--- src/rtl/regfile_clk_en_rp.sv ---
// Clock-enabled register bank: one write port and two registered read ports.
// Supports an optional hardwired-zero R0, write-to-read bypass and a synchronous clear.
module regfile_clk_en_rp #(
   parameter int unsigned WIDTH   = 16,
   parameter int unsigned DEPTH   = 8,
   parameter int unsigned AW      = 3,
   parameter int unsigned ZERO_R0 = 1,
   parameter int unsigned BYPASS  = 1
) (
   input  logic             clk,
   input  logic             CLR,
   input  logic             clk_en,
   input  logic             we,
   input  logic [AW-1:0]    waddr,
   input  logic [WIDTH-1:0] wdata,
   input  logic [AW-1:0]    raddr_a,
   input  logic [AW-1:0]    raddr_b,
   output logic [WIDTH-1:0] rdata_a,
   output logic [WIDTH-1:0] rdata_b
);

   logic [WIDTH-1:0] mem_q [DEPTH];
   logic [WIDTH-1:0] mem_d [DEPTH];
   logic [WIDTH-1:0] rdata_a_q, rdata_a_d;
   logic [WIDTH-1:0] rdata_b_q, rdata_b_d;
   logic             wr_en_c;

   // An address is backed by storage only if in range and not the hardwired zero.
   function automatic logic addr_live(input logic [AW-1:0] a);
      return (32'(a) < DEPTH) && !((ZERO_R0 != 0) && (a == '0));
   endfunction

   function automatic logic [WIDTH-1:0] read_word(input logic [AW-1:0] ra);
      logic [WIDTH-1:0] val;
      val = '0;
      if (addr_live(ra)) begin
         if ((BYPASS != 0) && wr_en_c && (waddr == ra)) begin
            val = wdata;
         end else begin
            for (int unsigned i = 0; i < DEPTH; i++) begin
               if (ra == AW'(i)) val = mem_q[i];
            end
         end
      end
      return val;
   endfunction

   assign wr_en_c = we && addr_live(waddr);

   always_comb begin
      mem_d     = mem_q;
      rdata_a_d = rdata_a_q;
      rdata_b_d = rdata_b_q;
      if (clk_en) begin
         for (int unsigned i = 0; i < DEPTH; i++) begin
            if (wr_en_c && (waddr == AW'(i))) mem_d[i] = wdata;
         end
         rdata_a_d = read_word(raddr_a);
         rdata_b_d = read_word(raddr_b);
      end
   end

   // CLR wins over clk_en, so a write in a clearing cycle is dropped.
   always_ff @(posedge clk) begin
      if (CLR) begin
         for (int unsigned i = 0; i < DEPTH; i++) mem_q[i] <= '0;
         rdata_a_q <= '0;
         rdata_b_q <= '0;
      end else begin
         mem_q     <= mem_d;
         rdata_a_q <= rdata_a_d;
         rdata_b_q <= rdata_b_d;
      end
   end

   assign rdata_a = rdata_a_q;
   assign rdata_b = rdata_b_q;

endmodule

--- config.mk ---
export PLATFORM = ihp-sg13g2
export DESIGN_NAME = regfile_clk_en_rp
export DESIGN_NICKNAME = d
export VERILOG_FILES = /design/src/rtl/regfile_clk_en_rp.sv
export SDC_FILE = /design/constraint.sdc
export NUM_CORES = 1
export LEC_CHECK = 0
export ABC_CLOCK_PERIOD_IN_PS = 1000
export BUFFER_PORTS_ARGS = -buffer_cell sg13g2_buf_2
export CORE_MARGIN = 25
export CORE_UTILIZATION = 44
export CTS_BUF_LIST = sg13g2_buf_2 sg13g2_buf_4 sg13g2_buf_8
export CTS_CLUSTER_DIAMETER = 50
export DETAILED_ROUTE_END_ITERATION = 6
export GPL_TIMING_DRIVEN = 0
export PLACE_DENSITY = 0.64
export SLEW_MARGIN = 25
export SYNTH_ARGS = -nofsm -noshare
export SYNTH_HDL_FRONTEND = slang
export SYNTH_SLANG_ARGS = --single-unit
--- constraint.sdc ---
create_clock -name clk -period 1 [get_ports clk]
set_input_delay 0.05 -clock clk [delete_from_list [all_inputs] [get_ports clk]]
set_output_delay 0.05 -clock clk [all_outputs]
set_load 0.1 [all_outputs]
; Word-level counts from Yosys, hierarchy flattened
; Cells that the tools add are included.
[op_classes]
eq_ne = 23
muxes = 18
reduce_logical = 21
[ops]
columns = cell, n
row1 = two-way mux 16 bit, 18
row2 = "equality test 3 bit, second input constant", 12
row3 = "equality test 3 x 2 -> 1 bit, second input constant", 6
row4 = AND reduction 2 bit, 7
row5 = logical AND 1 bit, 10
row6 = "equality test 3 x 1 -> 1 bit, second input constant", 3
row7 = logical NOT 3 bit, 3
row8 = equality test 3 bit, 2
row9 = logical NOT 1 bit, 1
[word_totals]
ff_bits = 144
inputBits = 29
output_inout_bits = 32
elab_cells = 71

; Logic depth before layout (Yosys ltp)
; Gate-level depths: netlist of the first run.
[depth]
word_depth = 10
mapped_depth = 8

; Worst setup path after synthesis of the first run
; OpenSTA, ideal clock, no wires.
[synth_timing]
kind = input port to flip-flop
start = input raddr_a[2]
end = register rdata_a_q[8], in the netlist rdata_a[8]
t_arrival_ns = 0.775
t_required_ns = 0.871
path_slack_ns = 0.096
stages = 8
path_buffers = 3
path_cell_list = buf_8 xor2_1 nor4_2 a21o_1 buf_8 buf_8 a22oi_1 o21ai_1
[synth_between]
elab_chain_len = 10
word_cells_on_any_way = 19
classes_between = eq/ne (8) / mux (9) / reduce/logical (2)
[synth_lines]
columns = item, line
row1 = start: declaration, 16  ; input logic [AW-1:0] raddr_a,
row2 = equality test 3 x 1 -> 1 bit, 41  ; if (ra == AW'(i)) val = mem_q[i];
row3 = two-way mux 16 bit (7 in series), 41
row4 = two-way mux 16 bit, 37  ; if ((BYPASS != 0) && wr_en_c && (waddr == ra)) begin
row5 = two-way mux 16 bit *, 36  ; if (addr_live(ra)) begin
row6 = end signal: assignment, 71  ; rdata_a_q <= rdata_a_d;
row7 = end: declaration, 24  ; logic [WIDTH-1:0] rdata_a_q, rdata_a_d;
; Mark *: on every way between the ends. The rest lies on a longest branch, timed or not.
; A chain may end at the register's enable or synchronous reset.

; Worst setup path in the final report of the first run
[layout_timing]
start = input raddr_b[2]
end = register rdata_b_q[0], in the netlist rdata_b[0]
[layout_between]
elab_chain_len = 10
word_cells_on_any_way = 19
classes_between = eq/ne (8) / mux (9) / reduce/logical (2)
[layout_lines]
columns = item, line
row1 = start: declaration, 17  ; input logic [AW-1:0] raddr_b,
row2 = equality test 3 x 1 -> 1 bit, 41
row3 = two-way mux 16 bit (7 in series), 41
row4 = two-way mux 16 bit, 37
row5 = two-way mux 16 bit *, 36
row6 = end signal: assignment, 72  ; rdata_b_q <= rdata_b_d;
row7 = end: declaration, 25  ; logic [WIDTH-1:0] rdata_b_q, rdata_b_d;
; Marked as above.

==> results of run 1 <==
## kinds of logic (layout without fill, tap and decap cells)
| logic type | count (synthesis) | count (layout) | synth area share, % |
|---|---|---|---|
| buffers and inverters | 119 | 327 | 9.61 |
| AND/OR/NAND/NOR | 431 | 431 | 22.9 |
| other | 1 | 144 | 0.0453 |
| AO/OA/AOI/OAI | 275 | 275 | 18.4 |
| XOR/XNOR | 4 | 4 | 0.362 |
| multiplexers | 40 | 40 | 4.65 |
| flip-flops | 144 | 144 | 44.0 |
## power groups by stage
stage,Clock [mW],Sequential [mW],Combinational [mW]
detailed placement,0,8.07,1.41
global placement,0,8.06,1.30
global route,5.90,8.01,1.65
finish,5.60,8.00,1.56
CTS,5.61,8.00,1.49
floorplan,0,8.26,0.751
## Yosys cell counts, types with 2 or more instances
cell type	number	area share, %
sg13g2_a21oi_1	94	5.3
sg13g2_a21oi_2	21	1.9
sg13g2_a221oi_1	48	4.3
sg13g2_a22oi_1	44	3.0
sg13g2_and2_1	6	0.34
sg13g2_and3_1	13	1.0
sg13g2_buf_1	34	1.5
sg13g2_buf_16	3	0.85
sg13g2_buf_2	39	2.2
sg13g2_buf_4	8	0.72
sg13g2_buf_8	27	4.0
sg13g2_dfrbpq_1	144	44
sg13g2_inv_1	6	0.20
sg13g2_mux2_1	39	4.4
sg13g2_nand2_1	232	11
sg13g2_nand2_2	22	1.5
sg13g2_nand2b_1	47	2.7
sg13g2_nand3_1	36	2.0
sg13g2_nand3b_1	3	0.24
sg13g2_nand4_1	7	0.48
sg13g2_nor2_1	13	0.59
sg13g2_nor2b_1	35	2.0
sg13g2_nor2b_2	3	0.24
sg13g2_nor3_2	4	0.41
sg13g2_nor4_2	3	0.41
sg13g2_o21ai_1	67	3.8
sg13g2_xnor2_1	2	0.18
sg13g2_xor2_1	2	0.18
## layer usage
metal	up-vias	part of all wire [%]	wire length (um)
Metal5	-	0.31	147
Metal4	17	9.1	4310
Metal3	432	45	21300
Metal2	4143	46	21700
Metal1	4196	-	-
## final timing paths
| path | startpoint | end | slack [ps] | cells after the start |
|---|---|---|---|---|
| max | raddr_b[2] | rdata_b[0]$_SDFFE_PP0P_ | 10 | 10 |
| min | wdata[4] | mem_q[100]$_SDFFE_PP0P_ | 50 | 3 |
| max reg2reg | mem_q[0]$_SDFFE_PP0P_ | rdata_b[0]$_SDFFE_PP0P_ | 50 | 5 |
| min reg2reg | mem_q[54]$_SDFFE_PP0P_ | mem_q[54]$_SDFFE_PP0P_ | 310 | 2 |
## worst register-to-register path: cells and delay by family (launching register included)
kind	cells	stage delay (ps)
compound gates	2	290
flops	1	240
simple gates	3	310
## repair_timing
action / CTS / global route
setup buffers: 18 / 4
pin swaps: 21 / 21
hold buffers: 10 / 0
resized for setup: 51 / 40
hold endpoints to repair: 64 / 0
endpoints found under the setup margin: 92 / 86
## cell type report
cell class / count / share of cell area [%]
sequential: 144 / 35.4
clock inverter: 16 / 0.437
buffer: 111 / 7.83
multi-input combinational: 750 / 37.4
inverter: 8 / 0.255
tie: 144 / 5.25
timing repair buffer: 143 / 7.58
clock buffer: 49 / 5.81
## sequential cells by signal, summed over array words and instances (netlist names)
register and cells:
mem_q 112, rdata_a 16, rdata_b 16
## through the flow
step                      setup TNS, ps  instances  hold WS [ps]
after global placement           -12470       1191           241
after global routing              -2.14       1365          58.9
after CTS                             0       1362          43.0
after detailed placement         -64630       1269           234
after floorplan                       0       1157           222
final                                 0       1365          52.5
==> impl_metrics.yaml, run 1 <==
worst_setup_path:
  series_of_cell_instances_along_the_critical_path: "buf_8 > buf_4 > buf_8 > buf_4 > buf_4 > buf_8 > o21ai_1 > a221oi_1 > nand3_1 > nand2_1"
  crit_arrival_ps: 1180
  crit_path_max_incr_delay_ps: 230
  crit_path_start_kind: "input pin"
  critical_path_class: "in2reg"
  critical_path.endpoint_type: "flop"
  cp.buffers_inverters: 6
  cp_slowest_cell: "sg13g2_a221oi_1"
  path_max_fanout: 8
  path_delay_family: "buffers and inverters"
  worst_ep_required_time_ps: 1190
hold_path:
  holdCritPathClass: "in2reg"
clocking:
  insertion_delay_ps: 310
  cts_buffers: 49
  tritoncts: "built"
  cts_root_buffer: "sg13g2_buf_8"
  cts_num_sinks: 144
  cts-root-to-sink-buffers: 3
  htreeDepth: 5
  clk_transition_reported_paths_ps: 30
power_and_ir_drop:
  ir_worst_vdd_uv: 16300
  switching_power_of_the_nets_mw: 3.04
  pwr-share-clk_pct: 37.0
  p_comb_share_pct: 10.3
  internal_power_mw: 12.1
  total_power_draw_mw: 15.2
  switching_part_of_the_total_pct: 20.0
  p_per_area_mw_per_mm2: 762
  power.leakage_nw: 1120
  pwr-share-seq_pct: 52.8
sta:
  drv_fanout: 1
  final.setup.worst_slack_ps: 9.54
  count_of_endpoints_failing_setup_in_the_final_report: 0
  relSlewSlack_pct: 86.4
  worst-slew-pin-transition_ps: 340
  clock_skew_ps: 7.39
  timing_hold_violations_final: 0
  fmax_achieved_ghz: 1.01
  final.period_utilization_pct: 99.0
  timing_max_transition_violations_final: 0
  min_tclk_post_route_ps: 990
route:
  ant_nets: 0
  drt_drc_violations_left: 0
  vias: 8788
  average_wire_per_cell_in_the_routed_design_um: 34.8
  drtIter0Drc: 651
  firstDrtPassIters: 4
  detail_route.vias_per_cell: 6.44
  wl_um: 47400
cells_and_area:
  final_layout_size_suffix_gt1_share_pct: 20.1
  final_cell_area_sq_mm: 0.0199
  seqCellArea_sq_mm: 0.00705
  design.final.nets: 1380
  antenna_cells_inserted: 0
  fillerInstances: 2031
  multi_input_gate_area_sq_mm: 0.00745
  area_delta_synth_final_pct: 24.2
  final_common_cell: "sg13g2_nand2_1"
  utilization_pct: 55.4
  most-common-layout-cells: "sg13g2_nand2_1, sg13g2_dfrbpq_1, sg13g2_tiehi, sg13g2_buf_2, sg13g2_a21oi_1"
global_routing:
  global_route.usage.metal4_pct: 1.80
  metal2_usage_pct: 24.7
  global_route.overflow_total: 0
  grt_antenna_before_repair: 0
  first_pass_grt_wire_length_um: 68400
  vias_in_the_first_global_route: 8849
  global_route_total_usage_across_every_layer_pct: 10.8
  global_route.peak_usage_layer: "Metal2"
  gr-usage-metal3_pct: 17.6
  largest_net_degree_at_the_start_of_global_routing: 17
floorplan:
  fp.dieW_um: 241
  die_area_sq_mm: 0.0580
  initial_utilization_pct: 44.6
  number_of_placed_i_o_pins: 61
  die-height_um: 241
  tap-cell-count: 0
  std_cell_rows: 50
  design.core.area_sq_mm: 0.0359
place:
  place.gp.congestion: 0.530
  number_of_buffers_inserted_by_port_buffering: 34
  placedInstanceArea_sq_mm: 0.0179
  preCtsSetupSlack_ps: -791
  hpwlAfterDp_um: 37400
yosys:
  syn_area_sq_mm: 0.0160
  syn_avg_cell_area_sq_um: 15.8
  synth_cell_type_count: 40
  ys_seq_area_share_pct: 44.0
  synth_cells: 1014
  flop_and_latch_count_out_of_synthesis: 144
  synth_flop_cell: "sg13g2_dfrbpq_1"
  ys_warn_count: 1
status:
  failed_checks: "max-fanout violations"
  result_of_the_run: "complete, but fails checks"
job:
  max_cap_violations: 0
No activity file was read; power rests on OpenSTA's default activity.
==> run 2, diff against run 1 <==
Settings changed: PLACE_DENSITY 0.64 to unset, PLACE_DENSITY_LB_ADDON set to 0.2.
==> run 2 against run 1 <==
Against the previous run: the run ends with max-fanout violations, negative setup slack unresolved; die area is the same; clock-buffer cell count unchanged; core utilization is 0.13 points lower; non-clock buffer count fell by 3; flip-flop and latch count did not move; design area shrank 0.24%; clock skew grew 1.3 ps; clock power is essentially flat; largest cell class unchanged.
==> impl_metrics.yaml, run 2 (synthesis gave the netlist of run 1 again) <==
status:
  result_of_the_run: "complete, but fails checks"
  failed_checks: "max-fanout violations, negative setup slack"
route:
  drt_drc_violations_left: 0
  wl_um: 47600
  average_wire_per_cell_in_the_routed_design_um: 34.9
  ant_nets: 0
  drtIter0Drc: 804
  detail_route.vias_per_cell: 6.54
  firstDrtPassIters: 4
  vias: 8907
power_and_ir_drop:
  pwr-share-clk_pct: 36.9
  internal_power_mw: 12.1
  ir_worst_vdd_uv: 46500
  power.leakage_nw: 1110
  switching_power_of_the_nets_mw: 3.03
  p_comb_share_pct: 10.3
  p_per_area_mw_per_mm2: 763
  switching_part_of_the_total_pct: 20.0
  total_power_draw_mw: 15.2
  pwr-share-seq_pct: 52.8
clocking:
  htreeDepth: 5
  insertion_delay_ps: 310
  cts_root_buffer: "sg13g2_buf_8"
  cts_num_sinks: 144
  cts-root-to-sink-buffers: 3
  clk_transition_reported_paths_ps: 30
  tritoncts: "built"
  cts_buffers: 49
cells_and_area:
  most-common-layout-cells: "sg13g2_nand2_1, sg13g2_dfrbpq_1, sg13g2_tiehi, sg13g2_buf_2, sg13g2_a21oi_1"
  finish.cell_count_without_fillers: 1362
  largest_register_ff_count: 112
  final_layout_size_suffix_gt1_share_pct: 20.5
  top_register: "mem_q"
  final_common_cell: "sg13g2_nand2_1"
  final_cell_area_sq_mm: 0.0199
  antenna_cells_inserted: 0
  utilization_pct: 55.3
  design.final.nets: 1377
  area_delta_synth_final_pct: 23.9
global_routing:
  global_route_total_usage_across_every_layer_pct: 10.7
  largest_net_degree_at_the_start_of_global_routing: 17
  global_route.peak_usage_layer: "Metal2"
  global_route.overflow_total: 0
  grt_antenna_before_repair: 0
  global_route.usage.metal4_pct: 1.32
  gr-usage-metal3_pct: 17.1
  vias_in_the_first_global_route: 8731
  metal2_usage_pct: 25.4
  first_pass_grt_wire_length_um: 68000
floorplan:
  die_area_sq_mm: 0.0580
  initial_utilization_pct: 44.6
  design.core.area_sq_mm: 0.0359
  tap-cell-count: 0
  fp.dieW_um: 241
  number_of_placed_i_o_pins: 61
  std_cell_rows: 50
  die-height_um: 241
place:
  place.gp.congestion: 0.537
  placed_cells: 1269
  placedInstanceArea_sq_mm: 0.0179
  number_of_buffers_inserted_by_port_buffering: 34
  hpwlAfterDp_um: 37600
sta:
  min_tclk_post_route_ps: 1020
  timing.setup.tns_ps: -21.5
  count_of_endpoints_failing_setup_in_the_final_report: 1
  worst-slew-pin-transition_ps: 324
  final.period_utilization_pct: 102
  timing_hold_violations_final: 0
  drv_fanout: 1
  final.setup.worst_slack_ps: -21.5
  relSlewSlack_pct: 87.1
  fmax_achieved_ghz: 0.979
  timing_max_transition_violations_final: 0
  clock_skew_ps: 8.74
hold_path:
  whs_path_depth: 3
  holdCritPathClass: "in2reg"
worst_setup_path:
  cpMostUsedCell: "sg13g2_buf_2"
  cp.buffers_inverters: 4
  crit_path_start_kind: "input pin"
  critical_path.endpoint_type: "flop"
  crit_cells: 9
  crit_path_max_incr_delay_ps: 250
  path_delay_family: "buffers and inverters"
  worst_r2r_path_depth: 5
  series_of_cell_instances_along_the_critical_path: "buf_8 > buf_2 > buf_1 > buf_2 > nand2b_1 > o21ai_1 > a221oi_1 > nand3_1 > nand2_1"
  worst_ep_required_time_ps: 1180
  critical_path_class: "in2reg"
  cp_slowest_cell: "sg13g2_a221oi_1"
  crit_arrival_ps: 1210
  path_max_fanout: 8
job:
  max_cap_violations: 0
==> run 2: cell types whose count changed in the layout (fill, tap and decap cells not counted) <==
cell / delta
sg13g2_buf_8: -1
sg13g2_buf_1: -6
sg13g2_buf_4: -4
sg13g2_buf_2: +8
sg13g2_a21oi_1: -1
sg13g2_a21oi_2: +1
==> run 2: cell type report <==
type / count / area [sq um]
fill: 2046 / 16100
sequential: 144 / 7050
inverter: 8 / 50.8
clock inverter: 16 / 87.1
multi-input combinational: 750 / 7450
timing repair buffer: 140 / 1470
buffer: 111 / 1540
tie: 144 / 1050
clock buffer: 49 / 1160
==> run 2: power by group through the flow <==
stage / Sequential, mW / Clock [mW] / Combinational [mW]
2_1_floorplan: 8.26 / 0 / 0.751
3_3_place_gp: 8.06 / 0 / 1.30
3_5_place_dp: 8.07 / 0 / 1.41
4_1_cts: 8.00 / 5.58 / 1.49
5_1_grt: 8.01 / 5.88 / 1.65
6_report: 8.00 / 5.59 / 1.56
==> run 2: worst paths after layout <==
| path | startpoint | end | slack, ps |
|---|---|---|---|
| worst max-delay path | raddr_b[2] | rdata_b[10]$_SDFFE_PP0P_ | -20 |
| worst min-delay path | wdata[2] | mem_q[98]$_SDFFE_PP0P_ | 60 |
| worst max register to register | mem_q[26]$_SDFFE_PP0P_ | rdata_b[10]$_SDFFE_PP0P_ | 50 |
| worst min register to register | rdata_b[12]$_SDFFE_PP0P_ | rdata_b[12]$_SDFFE_PP0P_ | 310 |
==> run 2: routing by layer <==
metal	up-vias	wire, um
Metal1	4181	-
Metal2	4215	22000
Metal3	493	21100
Metal4	18	4370
Metal5	-	135
==> run 2: worst register-to-register path, stage delays in order, from the launching register on <==
cell,delay [ps]
sg13g2_dfrbpq_1,210
sg13g2_nand2b_1,100
sg13g2_o21ai_1,80
sg13g2_a221oi_1,250
sg13g2_nand3_1,140
sg13g2_nand2_1,50
==> run 2: metrics by stage <==
step	hold slack [ps]	setup slack, ps
after floorplan	222	96.2
after global placement	242	-216
after detailed placement	245	-762
after CTS	49.0	1.49
after global routing	50.9	-19.1
final	63.1	-21.5
==> run 2: what timing repair did <==
| item | CTS | global route |
|---|---|---|
| resized for setup | 56 | 37 |
| setup endpoints to repair | 95 | 72 |
| endpoints found under the hold margin | 64 | 0 |
| hold buffers | 10 | 0 |
| setup buffers | 13 | 5 |
| pin swaps | 21 | 24 |
==> run 3, diff against run 2 <==
Settings changed: REMOVE_ABC_BUFFERS set to 1.
==> run 3 against run 2 <==
Against the previous run: the flow finishes with violations (max-fanout violations); combinational power fell by 8%; sequential power barely moved; non-clock buffer count fell by 34; cell count fell by 2.5%; register-to-register slack improved by 110 ps; worst setup slack improved by 47 ps; maximum frequency rose by 4.9%; largest cell class unchanged.
==> impl_metrics.yaml, run 3 (synthesis gave the netlist of run 1 again) <==
sta:
  clock_skew_ps: 9.75
  relSlewSlack_pct: 87.4
  drv_fanout: 1
  worst-slew-pin-transition_ps: 316
  timing_hold_violations_final: 0
  min_tclk_post_route_ps: 974
  final.period_utilization_pct: 97.4
  fmax_achieved_ghz: 1.03
  timing_max_transition_violations_final: 0
  finalHoldWorstSlack_ps: 32.4
  count_of_endpoints_failing_setup_in_the_final_report: 0
worst_setup_path:
  critical_path.endpoint_type: "flop"
  worst_ep_required_time_ps: 1180
  path_max_fanout: 8
  crit_arrival_ps: 1160
  crit_path_start_kind: "input pin"
  critical_path_class: "in2reg"
floorplan:
  die-height_um: 241
  std_cell_rows: 50
  die_area_sq_mm: 0.0580
  design.core.area_sq_mm: 0.0359
  initial_utilization_pct: 44.6
  tap-cell-count: 0
  fp.dieW_um: 241
  number_of_placed_i_o_pins: 61
route:
  ant_nets: 0
  firstDrtPassIters: 4
  average_wire_per_cell_in_the_routed_design_um: 33.7
  drt_drc_violations_left: 0
  wl_um: 44800
  drtIter0Drc: 610
  detail_route.vias_per_cell: 6.40
  vias: 8500
power_and_ir_drop:
  ir_worst_vdd_uv: 13900
  power.leakage_nw: 1140
  total_power_draw_mw: 15.1
  p_per_area_mw_per_mm2: 780
global_routing:
  global_route_total_usage_across_every_layer_pct: 10.2
  vias_in_the_first_global_route: 8390
  grt_antenna_before_repair: 0
  global_route.overflow_total: 0
  largest_net_degree_at_the_start_of_global_routing: 17
  first_pass_grt_wire_length_um: 65400
cells_and_area:
  most-common-layout-cells: "sg13g2_nand2_1, sg13g2_dfrbpq_1, sg13g2_tiehi, sg13g2_a21oi_1, sg13g2_buf_2"
  design.final.nets: 1343
  antenna_cells_inserted: 0
  area_delta_synth_final_pct: 20.6
  top_register: "mem_q"
  fillerInstances: 2059
  largest_register_ff_count: 112
  final_layout_size_suffix_gt1_share_pct: 19.9
  final_common_cell: "sg13g2_nand2_1"
clocking:
  cts_buffers: 49
  tritoncts: "built"
  cts_root_buffer: "sg13g2_buf_8"
  insertion_delay_ps: 310
  htreeDepth: 5
  cts-root-to-sink-buffers: 3
  clk_transition_reported_paths_ps: 30
  cts_num_sinks: 144
job:
  max_cap_violations: 0
status:
  failed_checks: "max-fanout violations"
  result_of_the_run: "complete, but fails checks"
hold_path:
  holdCritPathClass: "in2reg"
place:
  number_of_buffers_inserted_by_port_buffering: 60
  hpwlAfterDp_um: 32300
  place.gp.congestion: 0.487
==> run 3: cell types whose count changed in the layout (fill, tap and decap cells not counted), moves of 3 or more <==
| cell | change |
|---|---|
| sg13g2_buf_8 | -17 |
| sg13g2_nor2b_2 | +5 |
| sg13g2_nor2b_1 | -5 |
| sg13g2_buf_1 | -19 |
| sg13g2_buf_2 | -8 |
| sg13g2_buf_4 | +7 |
| sg13g2_buf_16 | -3 |
| sg13g2_dlygate4sd3_1 | +6 |
==> run 3: routing by layer <==
| metal | routed length [um] | GRT usage (%) |
|---|---|---|
| Metal5 | 34 | 0 |
| Metal4 | 3380 | 0.786 |
| Metal3 | 20300 | 16.4 |
| Metal2 | 21000 | 24.3 |
==> run 3: worst paths after layout <==
path | from | to | slack [ps] | cells past startpoint
worst min register to register | rdata_b[12]$_SDFFE_PP0P_ | rdata_b[12]$_SDFFE_PP0P_ | 300 | 2
worst max register to register | mem_q[15]$_SDFFE_PP0P_ | rdata_a[15]$_SDFFE_PP0P_ | 160 | 5
worst min-delay path | CLR | mem_q[86]$_SDFFE_PP0P_ | 30 | 3
worst max-delay path | waddr[0] | mem_q[47]$_SDFFE_PP0P_ | 30 | 7
==> run 3: final cells by class <==
class / instances / area (sq um) / area share, %
inverter: 8 / 56.2 / 0.291
timing repair buffer: 217 / 2470 / 12.8
sequential: 144 / 7050 / 36.5
clock buffer: 49 / 1160 / 5.98
clock inverter: 16 / 87.1 / 0.450
tie: 144 / 1050 / 5.41
multi-input combinational: 750 / 7470 / 38.6
==> run 3: worst max-delay path, stage by stage <==
cell and delay, ps:
sg13g2_buf_2 70, sg13g2_buf_1 220, sg13g2_nand2_2 190, sg13g2_or3_1 230
sg13g2_buf_1 230, sg13g2_nand2_1 90, sg13g2_a21oi_1 70
==> run 3: repair_timing <==
action,4_1_cts,5_1_grt
gates resized for setup,122,36
hold endpoints to repair,98,7
endpoints found under the setup margin,144,134
setup buffers,15,3
pin swaps,7,6
hold buffers,15,1
==> run 3: power by group <==
part / total (mW) / switching, mW / internal, mW
Combinational: 1.43 / 0.963 / 0.468
Clock: 5.66 / 2.03 / 3.63
Sequential: 8.00 / 0.0428 / 7.95
==> run 3: through the flow <==
stage               cells  setup slack (ps)  TNS [ps]  area [sq um]  util [%]
CTS                  1325             -20.4      -109         19100      53.2
floorplan            1046              -102     -1370         15600         -
detailed placement   1237             -1330   -111230         17100      47.5
global placement     1106             -2360   -192330         16100      44.9
finish               1328              26.0         0         19300      53.8
global route         1328             -1.82     -1.82         19300      53.8
